[src/rtl/beam_trig_scaler.sv]
// Per-beam trigger rate scaler: counts rising edges with retrigger holdoff over a
// programmable gate, then streams the per-beam snapshot out one beam per beat.
module beam_trig_scaler #(
    parameter int NBEAMS      = 2,
    parameter int COUNT_BITS  = 16,
    parameter int PERIOD_BITS = 24,
    parameter int HOLDOFF     = 4,
    localparam int IDX_W  = (NBEAMS > 1) ? $clog2(NBEAMS) : 1,
    localparam int HOLD_W = (HOLDOFF > 0) ? $clog2(HOLDOFF + 1) : 1
) (
    input  logic                   clk_i,
    input  logic                   rst_i,
    input  logic [NBEAMS-1:0]      trig_i,
    input  logic                   enable_i,
    input  logic [PERIOD_BITS-1:0] period_i,
    output logic [COUNT_BITS-1:0]  dat_o,
    output logic [IDX_W-1:0]       dat_idx_o,
    output logic                   dat_last_o,
    output logic                   dat_valid_o,
    input  logic                   dat_ready_i,
    output logic                   ovf_o
);

    typedef enum logic {ST_IDLE, ST_SEND} state_t;

    localparam logic [COUNT_BITS-1:0] CNT_MAX   = '1;
    localparam logic [HOLD_W-1:0]     HOLD_LOAD = HOLD_W'(HOLDOFF);
    localparam logic [IDX_W-1:0]      IDX_LAST  = IDX_W'(NBEAMS - 1);

    logic [NBEAMS-1:0]      r_trig_q;
    logic [NBEAMS-1:0]      r_trig_qq;
    logic [HOLD_W-1:0]      r_hold  [NBEAMS];
    logic [COUNT_BITS-1:0]  r_count [NBEAMS];
    logic [COUNT_BITS-1:0]  r_snap  [NBEAMS];
    logic [PERIOD_BITS-1:0] r_pcnt;
    logic [PERIOD_BITS-1:0] r_plen;

    state_t                 r_state;
    logic [IDX_W-1:0]       r_idx;
    logic [COUNT_BITS-1:0]  r_dat;
    logic                   r_last;
    logic                   r_valid;
    logic                   r_ovf;

    logic                   w_counting;
    logic [PERIOD_BITS-1:0] w_plen;
    logic                   w_terminal;
    logic                   w_accept;
    logic                   w_load;
    logic [IDX_W-1:0]       w_idx_next;
    logic [NBEAMS-1:0]      w_event;
    logic [COUNT_BITS-1:0]  w_snap_next [NBEAMS];

    always_comb begin
        w_counting = enable_i & (period_i != '0);
        // The gate length is taken live from period_i on the first cycle of a period so
        // that a length of 1 is already terminal on that cycle.
        w_plen     = (r_pcnt == '0) ? period_i : r_plen;
        w_terminal = w_counting & (r_pcnt == w_plen - 1'b1);
        w_accept   = r_valid & dat_ready_i;
        // A snapshot is taken when idle, or when the final beat leaves on the same edge.
        w_load     = w_terminal & ((r_state == ST_IDLE) | (w_accept & r_last));
        w_idx_next = r_idx + 1'b1;
        for (int i = 0; i < NBEAMS; i++) begin
            w_event[i] = r_trig_q[i] & ~r_trig_qq[i] & (r_hold[i] == '0) & w_counting;
            w_snap_next[i] = (w_event[i] && (r_count[i] != CNT_MAX)) ?
                             r_count[i] + 1'b1 : r_count[i];
        end
    end

    always_ff @(posedge clk_i) begin
        if (rst_i) begin
            r_trig_q  <= '0;
            r_trig_qq <= '0;
            r_pcnt    <= '0;
            r_plen    <= '0;
            // NOTE: these arrays are a handful of flops each, not RAM, so clearing them
            // in reset is cheap and keeps the first gate after reset deterministic.
            for (int i = 0; i < NBEAMS; i++) begin
                r_hold[i]  <= '0;
                r_count[i] <= '0;
            end
        end else begin
            // NOTE: non-blocking so trig_qq captures the previous trig_q, forming the edge detector.
            r_trig_q  <= trig_i;
            r_trig_qq <= r_trig_q;
            for (int i = 0; i < NBEAMS; i++) begin
                if (w_event[i]) begin
                    r_hold[i] <= HOLD_LOAD;
                end else if (r_hold[i] != '0) begin
                    r_hold[i] <= r_hold[i] - 1'b1;
                end
                if (!w_counting || w_terminal) begin
                    r_count[i] <= '0;
                end else begin
                    r_count[i] <= w_snap_next[i];
                end
            end
            if (!w_counting || w_terminal) begin
                r_pcnt <= '0;
            end else begin
                r_pcnt <= r_pcnt + 1'b1;
            end
            if (w_counting && (r_pcnt == '0)) begin
                r_plen <= period_i;
            end
        end
    end

    always_ff @(posedge clk_i) begin
        if (rst_i) begin
            r_state <= ST_IDLE;
            r_idx   <= '0;
            r_dat   <= '0;
            r_last  <= 1'b0;
            r_valid <= 1'b0;
            r_ovf   <= 1'b0;
            for (int i = 0; i < NBEAMS; i++) begin
                r_snap[i] <= '0;
            end
        end else begin
            // Any terminal edge that cannot load a snapshot loses it.
            if (w_terminal && !w_load) begin
                r_ovf <= 1'b1;
            end
            if (w_load) begin
                r_snap  <= w_snap_next;
                r_state <= ST_SEND;
                r_idx   <= '0;
                r_dat   <= w_snap_next[0];
                r_last  <= (NBEAMS == 1);
                r_valid <= 1'b1;
            end else if ((r_state == ST_SEND) && w_accept) begin
                if (r_last) begin
                    r_state <= ST_IDLE;
                    r_valid <= 1'b0;
                    r_last  <= 1'b0;
                end else begin
                    r_idx  <= w_idx_next;
                    r_dat  <= r_snap[w_idx_next];
                    r_last <= (w_idx_next == IDX_LAST);
                end
            end
        end
    end

    assign dat_o       = r_dat;
    assign dat_idx_o   = r_idx;
    assign dat_last_o  = r_last;
    assign dat_valid_o = r_valid;
    assign ovf_o       = r_ovf;

endmodule

[config.mk]
export PLATFORM = ihp-sg13g2
export DESIGN_NAME = beam_trig_scaler
export DESIGN_NICKNAME = d
export VERILOG_FILES = /design/src/rtl/beam_trig_scaler.sv
export SDC_FILE = /design/constraint.sdc
export NUM_CORES = 1
export LEC_CHECK = 0
export ABC_AREA = 1
export BUFFER_PORTS_ARGS = -buffer_cell sg13g2_buf_1
export CAP_MARGIN = 20
export CORE_ASPECT_RATIO = 1.1
export CORE_MARGIN = 30
export CORE_UTILIZATION = 40
export CTS_BUF_LIST = sg13g2_buf_4 sg13g2_buf_8 sg13g2_buf_16
export CTS_CLUSTER_DIAMETER = 30
export DETAILED_ROUTE_END_ITERATION = 10
export SLEW_MARGIN = 0
export SYNTH_ARGS = -nofsm -noshare
export SYNTH_HDL_FRONTEND = slang
export SYNTH_SLANG_ARGS = --single-unit
[constraint.sdc]
create_clock -name clk_i -period 2.8 [get_ports clk_i]
set_input_delay 0.14 -clock clk_i [delete_from_list [all_inputs] [get_ports clk_i]]
set_output_delay 0.14 -clock clk_i [all_outputs]
set_load 0.01 [all_outputs]
## After elaboration in Yosys (flattened, before gate mapping)

Memories as Yosys holds them, arrays and structs flattened.
Index checks and enable logic that the tools add are counted.

| storage, ports and cells | value |
|---|---|
| flip-flop bits (word level) | 104 |
| RAM bits | 38 |
| input port bits | 30 |
| word-level logic and storage cells | 114 |
| memories kept | 2 |

Memory list:

| memory | depth | bits a word | read ports | clocked after memory_dff | wr ports | line | RTL |
|---|---|---|---|---|---|---|---|
| r_count | 2 | 16 | 2 | 0 | 2 | 33 | `logic [COUNT_BITS-1:0] r_count [NBEAMS];` |
| r_hold | 2 | 3 | 2 | 0 | 2 | 32 | `logic [HOLD_W-1:0] r_hold [NBEAMS];` |

| cells by class | value |
|---|---|
| add/sub/neg operators | 7 |
| $lt $le $gt $ge | 1 |
| equal/unequal tests | 4 |
| muxes and demuxes | 43 |
| bitwise logic cells | 25 |
| reduce and logical (&&, ||, !) cells | 21 |

Operator list:

| operator | number |
|---|---|
| $mux W16 | 12 |
| $add A16 B1 Y16 const B | 2 |
| $ne A16 B16 Y1 const B | 2 |
| $mux W1 | 26 |
| $add A24 B1 Y24 const B | 1 |
| $eq A24 B24 Y1 | 1 |
| $logic_not A24 Y1 | 1 |
| $mux W24 | 1 |
| $reduce_bool A24 Y1 | 1 |
| $sub A24 B1 Y24 const B | 1 |
| $mux W3 | 4 |
| $and A1 B1 Y1 | 11 |
| $or A1 B1 Y1 | 9 |
| $logic_not A3 Y1 | 2 |
| $reduce_and A2 Y1 | 3 |
| $reduce_bool A3 Y1 | 2 |
| $sub A3 B1 Y3 const B | 2 |
| $logic_and A1 B1 Y1 | 5 |
| $not A1 Y1 | 4 |
| $reduce_bool A2 Y1 | 2 |
| $reduce_or A2 Y1 | 2 |
| $ge A2 B2 Y1 const B | 1 |
| $logic_not A1 Y1 | 2 |
| $ne A2 B1 Y1 const B | 1 |
| other kinds (3) | 3 |

## Longest topological paths before layout

Gate-level depths: netlist of run 1.

| depth | value |
|---|---|
| depth after elaboration | 11 |
| mapped depth | 35 |
| depth with buffers taken out | 33 |

## Worst setup path after synthesis of run 1

OpenSTA, ideal clock, no wires.

| timing | value |
|---|---|
| path type | reg2reg |
| from | reg r_pcnt[18] |
| to | reg r_dat[13], in the netlist dat_o[13] |
| setup time | 119 ps |
| data arrival time | 2779 ps |
| required time | 2681 ps |
| setup slack | -98 ps |
| stages on the path, launching flop included | 28 |
| path buffers | 4 |
| period minus slack after synthesis | 2898 ps |
| cells stage by stage | dfrbpq_1 -> nor2_2 -> nand2_2 -> nor2_2 -> nand2_1 -> nor2b_2 -> buf_8 -> nand2_2 -> nand2_2 -> inv_2 -> nor3_2 -> nand4_1 -> nor3_2 -> nand4_1 -> nor3_2 -> nand4_1 -> nor3_2 -> nand4_1 -> nand3_1 -> nand2_1 -> nor3_2 -> nand3_1 -> buf_8 -> buf_16 -> buf_16 -> o21ai_1 -> nor2b_2 -> nor2_2 |

| between the ends | value |
|---|---|
| longest elaborated chain between the ends | 8 |

RTL lines:

| item | line | RTL |
|---|---|---|
| start, declared | 35 | `logic [PERIOD_BITS-1:0] r_pcnt;` |
| start signal, assigned | 102 | `r_pcnt <= r_pcnt + 1'b1;` |
| $logic_not A24 Y1 | 58 | `w_plen = (r_pcnt == '0) ? period_i : r_plen;` |
| $mux W24 | 58 |  |
| $sub A24 B1 Y24 | 59 | `w_terminal = w_counting & (r_pcnt == w_plen - 1'b1);` |
| $eq A24 B24 Y1 (*) | 59 |  |
| $and A1 B1 Y1 (*) | 59 |  |
| $and A1 B1 Y1 (*) | 62 | `w_load = w_terminal & ((r_state == ST_IDLE) \| (w_accept & r_last));` |
| $ne A2 B1 Y1 (no line) or $reduce_bool A2 Y1 (tied branches) | -- |  |
| $reduce_and A2 Y1 (no line) | -- |  |
| end signal, assigned | 130 | `r_dat <= w_snap_next[0];` |
| end signal, assigned | 140 | `r_dat <= r_snap[w_idx_next];` |
| end, declared | 40 | `logic [COUNT_BITS-1:0] r_dat;` |

Every way passes the cells marked *; elsewhere a longest branch is shown, timed or not.
A chain may end at the register's enable or synchronous reset.

## Worst setup path in the final report of run 1

| timing | value |
|---|---|
| from | reg r_pcnt[2] |
| to | reg r_dat[13], in the netlist dat_o[13] |

Same word-level chain as after synthesis.

==> results of run 1 <==
## kinds of logic (layout without fill, tap and decap cells)
logic type | after synthesis | after routing | share of synthesized area [%]
AOI/OAI and AO/OA | 166 | 166 | 10.8
xor gates and xnor gates | 46 | 46 | 4.70
buffers and inverters | 154 | 438 | 7.99
DFF | 142 | 142 | 49.0
muxes | 8 | 8 | 1.02
other | 1 | 142 | 0.0511
and+or+nand+nor | 452 | 452 | 26.5
## power by group through the flow
stage	clock network, uW	logic (uW)	registers [uW]
6_report	2450	406	2860
2_1_floorplan	0	231	2870
4_1_cts	2480	380	2860
3_3_place_gp	0	334	2880
3_5_place_dp	0	340	2880
5_1_grt	2580	459	2860
## flip-flops by register name, indices dropped and copies added, names as in the netlist
register     flops
r_trig_q         2
dat_idx_o        1
dat_valid_o      1
r_plen          24
r_snap          32
r_trig_qq        2
r_hold           6
dat_o           16
r_pcnt          24
dat_last_o       1
r_count         32
ovf_o            1
## final cells by class
class / instances / area (um2) / area share, %
Inverter: 112 / 630 / 3.15
Clock inverter: 15 / 81.6 / 0.409
Sequential cell: 142 / 6980 / 34.9
Clock buffer: 49 / 1500 / 7.53
Multi-Input combinational cell: 672 / 6570 / 32.9
Tie cell: 142 / 1030 / 5.16
Timing Repair Buffer: 262 / 3190 / 16.0
## path summary, 6_finish.rpt
check,slack [ns],depth (start not counted),endpoint,from
hold reg to reg,0.27,1,r_hold[1][0]$_SDFFCE_PN0P_,r_hold[1][0]$_SDFFCE_PN0P_
setup / recovery,-0.24,28,dat_o[13]$_SDFFE_PP0P_,r_pcnt[2]$_SDFF_PP0_
hold / removal,0.03,3,r_plen[19]$_SDFFE_PP0P_,period_i[19]
setup reg to reg,-0.24,28,dat_o[13]$_SDFFE_PP0P_,r_pcnt[2]$_SDFF_PP0_
## per-layer routing
| metal | vias up | GRT usage (%) | routed length [um] |
|---|---|---|---|
| Metal5 | - | 0 | 16 |
| Metal4 | 3 | 0 | 854 |
| Metal3 | 135 | 9.02 | 11400 |
| Metal2 | 3101 | 16.5 | 16300 |
| Metal1 | 3943 | - | - |
## worst max-delay path, delay by kind of cell, from the launching register on
kind	cells	cell delay, ns
flops	1	0.18
simple gates	24	2.22
buf+inv	4	0.51
## through the flow
step | cell area (um2) | std cells
2_1_floorplan | 15300 | 1110
3_3_place_gp | 16600 | 1285
3_5_place_dp | 16600 | 1285
4_1_cts | 19200 | 1382
5_1_grt | 20000 | 1394
6_report | 20000 | 1394
## synth_stat cells, types with 8 or more instances
master and instances:
sg13g2_a21oi_1 71, sg13g2_buf_1 24, sg13g2_dfrbpq_1 142, sg13g2_inv_1 109, sg13g2_mux2_1 8, sg13g2_nand2_1 144, sg13g2_nand2_2 11, sg13g2_nand2b_1 11
sg13g2_nand3_1 39, sg13g2_nand4_1 17, sg13g2_nor2_1 128, sg13g2_nor2_2 16, sg13g2_nor2b_1 20, sg13g2_nor3_1 38, sg13g2_o21ai_1 89, sg13g2_xnor2_1 42
## repair_timing
action / in CTS / in global routing
setup buffers: 20 / 12
hold buffers: 15 / 2
endpoints found under the setup margin: 108 / 108
resized for setup: 98 / 72
hold endpoints to repair: 15 / 2
gates cloned: 0 / 0
pin swaps: 4 / 30
==> impl_metrics.env, run 1 <==
export IMPL_final_hold_viol_count=0
export IMPL_io_pin_count=50
export IMPL_comb_power_share_pct=7.1
export IMPL_timing_worst_slew_pin_value_ns=0.407
export IMPL_gr_total_overflow=0
export IMPL_nNetsFinal=1411
export IMPL_n_fill_cell=1879
export IMPL_fin_crit_ns=3.04
export IMPL_avgRoutedWirePerCell_um=20.5
export IMPL_finalCritPeriodShare_pct=109
export IMPL_total_chip_power_uw=5720
export IMPL_final_setup_tns_ns=-17.78
export IMPL_max_fanout_violation_count=1
export IMPL_synth_seq_cells=142
export IMPL_sw_frac_of_total_pct=17.6
export IMPL_max_clock_freq_ghz=0.329
export IMPL_internal_power_uw=4710
export IMPL_cts_buffer_depth=3
export IMPL_insertedDiodeCount=0
export IMPL_clk_insertion_delay_late_ns=0.37
export IMPL_status="complete, but fails checks"
export IMPL_place_gp_congestion=0.507
export IMPL_timing_critical_path_slowest_cell_delay_ns=0.18
export IMPL_grt_max_degree=17
export IMPL_netlist_area_um2=14200
export IMPL_final_core_util_pct=56.8
export IMPL_floorplan_core_area_um2=35200
export IMPL_final_layout_size_suffix_gt1_share_pct=18.1
export IMPL_start_kind="register"
export IMPL_dpl_worst_slack_ns=-0.314
export IMPL_peakVddDrop_mv=9.26
export IMPL_hold_slack_final_ns=0.0313
export IMPL_cts_buffers=49
export IMPL_maxCapViolations=0
export IMPL_clk_root_buffer_cell="sg13g2_buf_8"
export IMPL_number_of_antenna_violations_at_the_first_check_in_global_routing=0
export IMPL_post_route_worst_setup_slack_ns=-0.243
export IMPL_hp_class="in2reg"
export IMPL_power_sequential_fraction_pct=50.0
export IMPL_report_final_setup_viol=108
export IMPL_rsz0062_at_grt="true"
export IMPL_drc=0
export IMPL_worstPathMaxFanout=7
export IMPL_slowest_stage="sg13g2_dfrbpq_2"
export IMPL_clockPowerShare_pct=42.9
export IMPL_clk_pin_slew_ns=0.03
export IMPL_skew_ns=0.00740
export IMPL_floorplan_rows=52
export IMPL_routed_via_count=7182
export IMPL_cts_tree="done"
export IMPL_floorplan_tapcells=0
export IMPL_report_final_slew_viol_count=0
export IMPL_yosysSeqAreaShare_pct=49.0
export IMPL_start_util_pct=40.3
export IMPL_timing_critical_path_to_type="register"
export IMPL_worstPathArrival_ns=3.29
export IMPL_yosys_warnings=1
export IMPL_avgSynthCellArea_um2=14.6
export IMPL_die_area_um2=61700
export IMPL_synth_top_flop_cell="sg13g2_dfrbpq_1"
export IMPL_netlist_top_cells_area="sg13g2_dfrbpq_1, sg13g2_nand2_1, sg13g2_nor2_1"
export IMPL_cp_required_ns=3.05
export IMPL_flow_area_growth_from_synthesis_pct=40.8
export IMPL_floorplan_die_width_um=240
export IMPL_route_final_wire_length_um=28600
export IMPL_dp_final_hpwl_um=21400
export IMPL_drt_vias_per_instance=5.15
export IMPL_synth_top_cell_area_share_pct=49.0
export IMPL_grt_pass1_vias=7214
export IMPL_clock_sink_count=142
export IMPL_synth_area_leader_cell="sg13g2_dfrbpq_1"
export IMPL_route_antenna_remaining_nets=0
export IMPL_layout_commonest_cell="sg13g2_buf_1"
export IMPL_power_density_nw_per_um2=286
export IMPL_synth_cell_types=32
export IMPL_cts_max_level=5
export IMPL_worst_setup_path_type="reg2reg"
export IMPL_layout_cells_most_common_list="sg13g2_buf_1, sg13g2_tiehi, sg13g2_nand2_1, sg13g2_dfrbpq_1, sg13g2_inv_1"
export IMPL_maxSlewHeadroom_pct=83.8
export IMPL_io_buffers=49
export IMPL_static_leakage_power_uw=1.09
export IMPL_p_sw_uw=1000
export IMPL_gr_usage_all_layers_pct=6.17
export IMPL_critical_path_most_common_cell="sg13g2_nand2_2"
export IMPL_violations="max-fanout violations, negative setup slack"
export IMPL_die_height_um=258
export IMPL_detail_route_first_pass_iterations=5
export IMPL_post_synth_inst_count=969
export IMPL_violation_count_after_the_first_detailed_routing_iteration=318
export IMPL_grt_first_pass_wirelength_um=45100
Note: power is estimated with default switching activity, not from simulation.
==> run 2, diff against run 1 <==
--- a/config.mk
+++ b/config.mk
@@ -14,6 +14,8 @@
 export CTS_BUF_LIST = sg13g2_buf_4 sg13g2_buf_8 sg13g2_buf_16
 export CTS_CLUSTER_DIAMETER = 30
 export DETAILED_ROUTE_END_ITERATION = 10
+export PLACE_DENSITY = 0.56
+export SKIP_CTS_REPAIR_TIMING = 1
 export SLEW_MARGIN = 0
 export SYNTH_ARGS = -nofsm -noshare
 export SYNTH_HDL_FRONTEND = slang
==> run 2 against run 1 <==
Compared with the run above:
- the run still ends with max-fanout violations, negative setup slack unresolved
- design area decreased by 2.7%
- final cell count decreased by 0.29%
- register-to-register slack got worse by 0.23 ns
- count of clock-buffer cells in the layout unchanged
- utilization decreased by 1.5 points
==> impl_metrics.env, run 2 (same netlist as run 1, synthesis figures left out) <==
export IMPL_status="complete, but fails checks"
export IMPL_violations="max-fanout violations, negative setup slack"
export IMPL_ff2ff_path_depth=31
export IMPL_post_route_worst_setup_slack_ns=-0.470
export IMPL_fin_crit_ns=3.27
export IMPL_cts_buffers=49
export IMPL_critical_path_top_delay_family="simple AND/OR/NAND/NOR gates"
export IMPL_worstPathArrival_ns=3.51
export IMPL_number_of_antenna_violations_at_the_first_check_in_global_routing=0
export IMPL_avgRoutedWirePerCell_um=20.0
export IMPL_hp_class="in2reg"
export IMPL_p_sw_uw=1010
export IMPL_timing_worst_slew_pin_value_ns=0.331
export IMPL_comb_power_share_pct=7.1
export IMPL_power_density_nw_per_um2=294
export IMPL_worstPathMaxFanout=8
export IMPL_internal_power_uw=4720
export IMPL_worst_path_buffer_plus_inverter_count=6
export IMPL_rsz0062_at_grt="true"
export IMPL_clk_root_buffer_cell="sg13g2_buf_8"
export IMPL_wl_metal2_um=16500
export IMPL_layout_commonest_cell="sg13g2_buf_1"
export IMPL_skew_ns=0.00614
export IMPL_worst_setup_path_type="reg2reg"
export IMPL_cts_max_level=5
export IMPL_r2r_setup_slack_ns=-0.47
export IMPL_maxCapViolations=0
export IMPL_nNetsFinal=1407
export IMPL_ff_latch_area_um2=6980
export IMPL_slowest_stage="sg13g2_dfrbpq_2"
export IMPL_sw_frac_of_total_pct=17.6
export IMPL_gr_usage_all_layers_pct=6.03
export IMPL_final_hold_viol_count=0
export IMPL_violation_count_after_the_first_detailed_routing_iteration=245
export IMPL_die_area_um2=61700
export IMPL_cts_buffer_depth=3
export IMPL_floorplan_die_width_um=240
export IMPL_grt_first_pass_wirelength_um=44000
export IMPL_drt_vias_per_instance=4.97
export IMPL_layout_cells_most_common_list="sg13g2_buf_1, sg13g2_tiehi, sg13g2_nand2_1, sg13g2_dfrbpq_1, sg13g2_inv_1"
export IMPL_holdPathStages=3
export IMPL_hold_slack_final_ns=0.0115
export IMPL_clockPowerShare_pct=43.0
export IMPL_max_fanout_violation_count=1
export IMPL_report_final_setup_viol=108
export IMPL_io_buffers=49
export IMPL_detail_route_first_pass_iterations=4
export IMPL_multi_input_comb_area_um2=6480
export IMPL_dpl_worst_slack_ns=-0.518
export IMPL_dp_final_hpwl_um=21600
export IMPL_n_fill_cell=2021
export IMPL_critical_path_reg2reg_startpoint="r_pcnt[16]$_SDFF_PP0_"
export IMPL_floorplan_rows=52
export IMPL_cts_tree="done"
export IMPL_min_to="r_plen[13]$_SDFFE_PP0P_"
export IMPL_start_kind="register"
export IMPL_gr_total_overflow=0
export IMPL_floorplan_core_area_um2=35200
export IMPL_flow_area_growth_from_synthesis_pct=37.0
export IMPL_grt_pass1_vias=7177
export IMPL_clk_insertion_delay_late_ns=0.37
export IMPL_reg_top3="r_count (32), r_snap (32)"
export IMPL_maxSlewHeadroom_pct=86.8
export IMPL_floorplan_tapcells=0
export IMPL_peakVddDrop_mv=10.4
export IMPL_route_antenna_remaining_nets=0
export IMPL_route_final_wire_length_um=27800
export IMPL_min_from="period_i[13]"
export IMPL_grt_max_degree=17
export IMPL_max_clock_freq_ghz=0.306
export IMPL_clk_pin_slew_ns=0.03
export IMPL_timing_critical_path_to_type="register"
export IMPL_insertedDiodeCount=0
export IMPL_cp_required_ns=3.04
export IMPL_routed_via_count=6902
export IMPL_detailroute_wirelength_metal4_um=461
export IMPL_critical_path_most_common_cell="sg13g2_nand2_2"
export IMPL_clock_sink_count=142
export IMPL_place_gp_congestion=0.502
export IMPL_timing_critical_path_slowest_cell_delay_ns=0.18
export IMPL_final_layout_size_suffix_gt1_share_pct=16.0
export IMPL_dr_wl_metal3_um=10800
export IMPL_drc=0
export IMPL_start_util_pct=40.3
export IMPL_die_height_um=258
export IMPL_finalCritPeriodShare_pct=117
export IMPL_power_sequential_fraction_pct=49.9
export IMPL_static_leakage_power_uw=1.09
export IMPL_io_pin_count=50
export IMPL_report_final_slew_viol_count=0
export IMPL_worst_r2r_endpoint="dat_o[8]$_SDFFE_PP0P_"
[run 2: changes by cell type in the layout (fill, tap and decap cells not counted), sizes merged]
| cell | before | now |
|---|---|---|
| dlygate4sd3 | 17 | 12 |
| buf | 294 | 295 |
[run 2: final cells by class]
type | instances | share of cell area [%]
inverters | 112 | 3.18
multi-input cells | 672 | 33.3
clock inverters | 15 | 0.420
clock buffers | 49 | 7.73
flip-flops and latches | 142 | 35.9
tie cells | 142 | 5.30
repair buffers | 258 | 14.2
[run 2: worst reg2reg max path: cells and delay by family (launching register included)]
family,cells,stage delay (ns)
AND/OR/NAND/NOR,23,2.21
AO/OA/AOI/OAI,1,0.06
XOR/XNOR,1,0.08
buffers and inverters,6,0.61
flip-flops,1,0.18
[run 2: power groups by stage]
stage	Clock (uW)	Sequential [uW]	Combinational (uW)
after floorplan	0	2870	231
after global placement	0	2880	345
after detailed placement	0	2880	348
after CTS	2500	2860	351
after global routing	2610	2860	460
final	2460	2860	404
[run 2: per-stage QoR]
step                setup TNS (ns)  instances  total power [uW]  utilization (%)  area (um2)
global route                -79.20       1390              5930             55.3       19400
finish                      -38.32       1390              5720             55.3       19400
global placement            -44.45       1299              3220             47.4       16700
floorplan                   -0.589       1110              3100                -       15300
CTS                         -48.05       1363              5710             51.9       18300
detailed placement          -45.07       1299              3230             47.4       16700
[run 2: routing by layer]
metal | vias up | share of wire [%] | global-route usage, %
Metal3 | 65 | 39 | 8.71
Metal2 | 2903 | 59 | 16.3
Metal1 | 3934 | - | -
Metal5 | - | 0 | 0
Metal4 | 0 | 1.7 | 0
[run 2: how the worst max path moves through the flow]
| stage | slack [ns] | endpoint | start | cells past startpoint |
|---|---|---|---|---|
| floorplan | -0.08 | dat_o[13]$_SDFFE_PP0P_ | r_pcnt[10]$_SDFF_PP0_ | 27 |
| global placement | -0.51 | dat_o[8]$_SDFFE_PP0P_ | r_pcnt[18]$_SDFF_PP0_ | 31 |
| detailed placement | -0.52 | dat_o[8]$_SDFFE_PP0P_ | r_pcnt[18]$_SDFF_PP0_ | 30 |
| CTS | -0.55 | dat_o[3]$_SDFFE_PP0P_ | r_pcnt[18]$_SDFF_PP0_ | 31 |
| global route | -0.86 | dat_o[9]$_SDFFE_PP0P_ | r_pcnt[19]$_SDFF_PP0_ | 31 |
| finish | -0.47 | dat_o[8]$_SDFFE_PP0P_ | r_pcnt[16]$_SDFF_PP0_ | 31 |
==> run 3, diff against run 2 <==
--- a/config.mk
+++ b/config.mk
@@ -15,6 +15,7 @@
 export CTS_CLUSTER_DIAMETER = 30
 export DETAILED_ROUTE_END_ITERATION = 10
 export PLACE_DENSITY = 0.56
+export REMOVE_ABC_BUFFERS = 1
 export SKIP_CTS_REPAIR_TIMING = 1
 export SLEW_MARGIN = 0
 export SYNTH_ARGS = -nofsm -noshare
==> run 3 against run 2 <==
Compared with the run above:
- the run still ends with max-fanout violations, negative setup slack unresolved
- critical path depth fell by 2
- setup slack improved by 0.14 ns
- utilization shrank 0.24 points
- first-iteration DRC count decreased by 5.7%
- count of clock-buffer cells in the layout unchanged
- maximum frequency up 4.4%
- register-to-register slack better by 0.14 ns
- final cell count fell by 1.0%
- via count shrank 0.65%
- clock skew about the same
- combinational power is 5.9% lower
- critical path type unchanged
- largest power group unchanged
==> impl_metrics.env, run 3 (same netlist as run 1, synthesis figures left out) <==
export IMPL_status="complete, but fails checks"
export IMPL_violations="max-fanout violations, negative setup slack"
export IMPL_cts_tree="done"
export IMPL_static_leakage_power_uw=1.09
export IMPL_flow_area_growth_from_synthesis_pct=36.4
export IMPL_drt_vias_per_instance=4.98
export IMPL_io_pin_count=50
export IMPL_clk_root_buffer_cell="sg13g2_buf_8"
export IMPL_report_final_slew_viol_count=0
export IMPL_cts_buffers=49
export IMPL_critical_path_most_common_cell="sg13g2_nand3_1"
export IMPL_die_area_um2=61700
export IMPL_cts_max_level=5
export IMPL_max_fanout_violation_count=1
export IMPL_max_clock_freq_ghz=0.319
export IMPL_slowest_stage="sg13g2_nand4_1"
export IMPL_floorplan_rows=52
export IMPL_layout_commonest_cell="sg13g2_buf_1"
export IMPL_avgRoutedWirePerCell_um=19.6
export IMPL_dp_final_hpwl_um=20600
export IMPL_cp_required_ns=3.05
export IMPL_timing_critical_path_to_type="register"
export IMPL_final_layout_size_suffix_gt1_share_pct=16.0
export IMPL_violation_count_after_the_first_detailed_routing_iteration=231
export IMPL_grt_first_pass_wirelength_um=42000
export IMPL_ff_latch_area_um2=6960
export IMPL_placedInstanceArea_um2=16600
export IMPL_floorplan_core_area_um2=35200
export IMPL_worst_setup_path_type="reg2reg"
export IMPL_maxSlewHeadroom_pct=86.2
export IMPL_grt_max_degree=17
export IMPL_route_antenna_remaining_nets=0
export IMPL_gr_usage_all_layers_pct=5.76
export IMPL_peakVddDrop_mv=8.88
export IMPL_io_buffers=49
export IMPL_routed_via_count=6857
export IMPL_clk_pin_slew_ns=0.03
export IMPL_route_final_wire_length_um=27000
export IMPL_die_height_um=258
export IMPL_skew_ns=0.00567
export IMPL_detail_route_first_pass_iterations=4
export IMPL_final_hold_viol_count=0
export IMPL_multi_input_comb_area_um2=6500
export IMPL_floorplan_tapcells=0
export IMPL_finalInstanceArea_um2=19400
export IMPL_worstPathArrival_ns=3.38
export IMPL_fin_crit_ns=3.13
export IMPL_hp_class="in2reg"
export IMPL_dpl_worst_slack_ns=-0.398
export IMPL_clock_sink_count=142
export IMPL_timing_critical_path_slowest_cell_delay_ns=0.22
export IMPL_finalCritPeriodShare_pct=112
export IMPL_layout_cells_most_common_list="sg13g2_buf_1, sg13g2_tiehi, sg13g2_dfrbpq_1, sg13g2_nand2_1, sg13g2_inv_1"
export IMPL_number_of_antenna_violations_at_the_first_check_in_global_routing=0
export IMPL_gr_total_overflow=0
export IMPL_insertedDiodeCount=0
export IMPL_drc=0
export IMPL_start_kind="register"
export IMPL_post_route_worst_setup_slack_ns=-0.332
export IMPL_worstPathMaxFanout=7
export IMPL_power_density_nw_per_um2=293
export IMPL_start_util_pct=40.3
export IMPL_cts_buffer_depth=3
export IMPL_grt_pass1_vias=6900
export IMPL_nNetsFinal=1394
export IMPL_reg_top3="r_count (32), r_snap (32)"
export IMPL_timing_worst_slew_pin_value_ns=0.346
export IMPL_n_fill_cell=2036
export IMPL_report_final_setup_viol=108
export IMPL_total_chip_power_uw=5680
export IMPL_place_gp_congestion=0.490
export IMPL_maxCapViolations=0
export IMPL_rsz0062_at_grt="true"
export IMPL_clk_insertion_delay_late_ns=0.37
export IMPL_floorplan_die_width_um=240
==> run 3: metrics by stage <==
stage	utilization (%)	TNS [ns]	cells	hold slack [ns]
3_5_place_dp	47.2	-31.13	1288	0.258
5_1_grt	55.0	-53.21	1376	0.00192
2_1_floorplan	-	-186.19	1068	0.193
6_report	55.0	-23.59	1376	0.0156
3_3_place_gp	47.2	-28.42	1288	0.257
4_1_cts	51.7	-35.15	1351	-0.116
==> run 3: final timing paths <==
path	cells past startpoint	end	slack (ns)	start
max	29	dat_o[13]$_SDFFE_PP0P_	-0.33	r_pcnt[22]$_SDFF_PP0_
min	3	r_plen[14]$_SDFFE_PP0P_	0.02	period_i[14]
max reg2reg	29	dat_o[13]$_SDFFE_PP0P_	-0.33	r_pcnt[22]$_SDFF_PP0_
min reg2reg	2	r_trig_qq[0]$_SDFF_PP0_	0.26	r_trig_q[0]$_SDFF_PP0_
==> run 3: cell type report <==
cell class              instances  share of cell area (%)
clock buffers                  49                    7.77
tie cells                     142                    5.32
repair buffers                245                    13.8
clock inverters                14                   0.394
inverters                     112                    3.21
multi-input cells             672                    33.6
flip-flops and latches        142                    35.9
==> run 3: worst max-delay path: cells and delay by family, from the launching register on <==
family	cells	cell delay (ns)
AO/OA/AOI/OAI	1	0.20
flip-flops	1	0.18
buffers and inverters	6	0.62
AND/OR/NAND/NOR	22	2.03
==> run 3: per-layer routing <==
layer	global-route usage (%)	wire length, um	up-vias
Metal2	15.4	16100	2901
Metal5	0	0	-
Metal1	-	-	3906
Metal4	0.0640	353	0
Metal3	8.37	10600	50
==> run 3: power breakdown <==
part,switching (uW),internal (uW)
clock,739,1710
sequential,18.1,2840
combinational,230,150
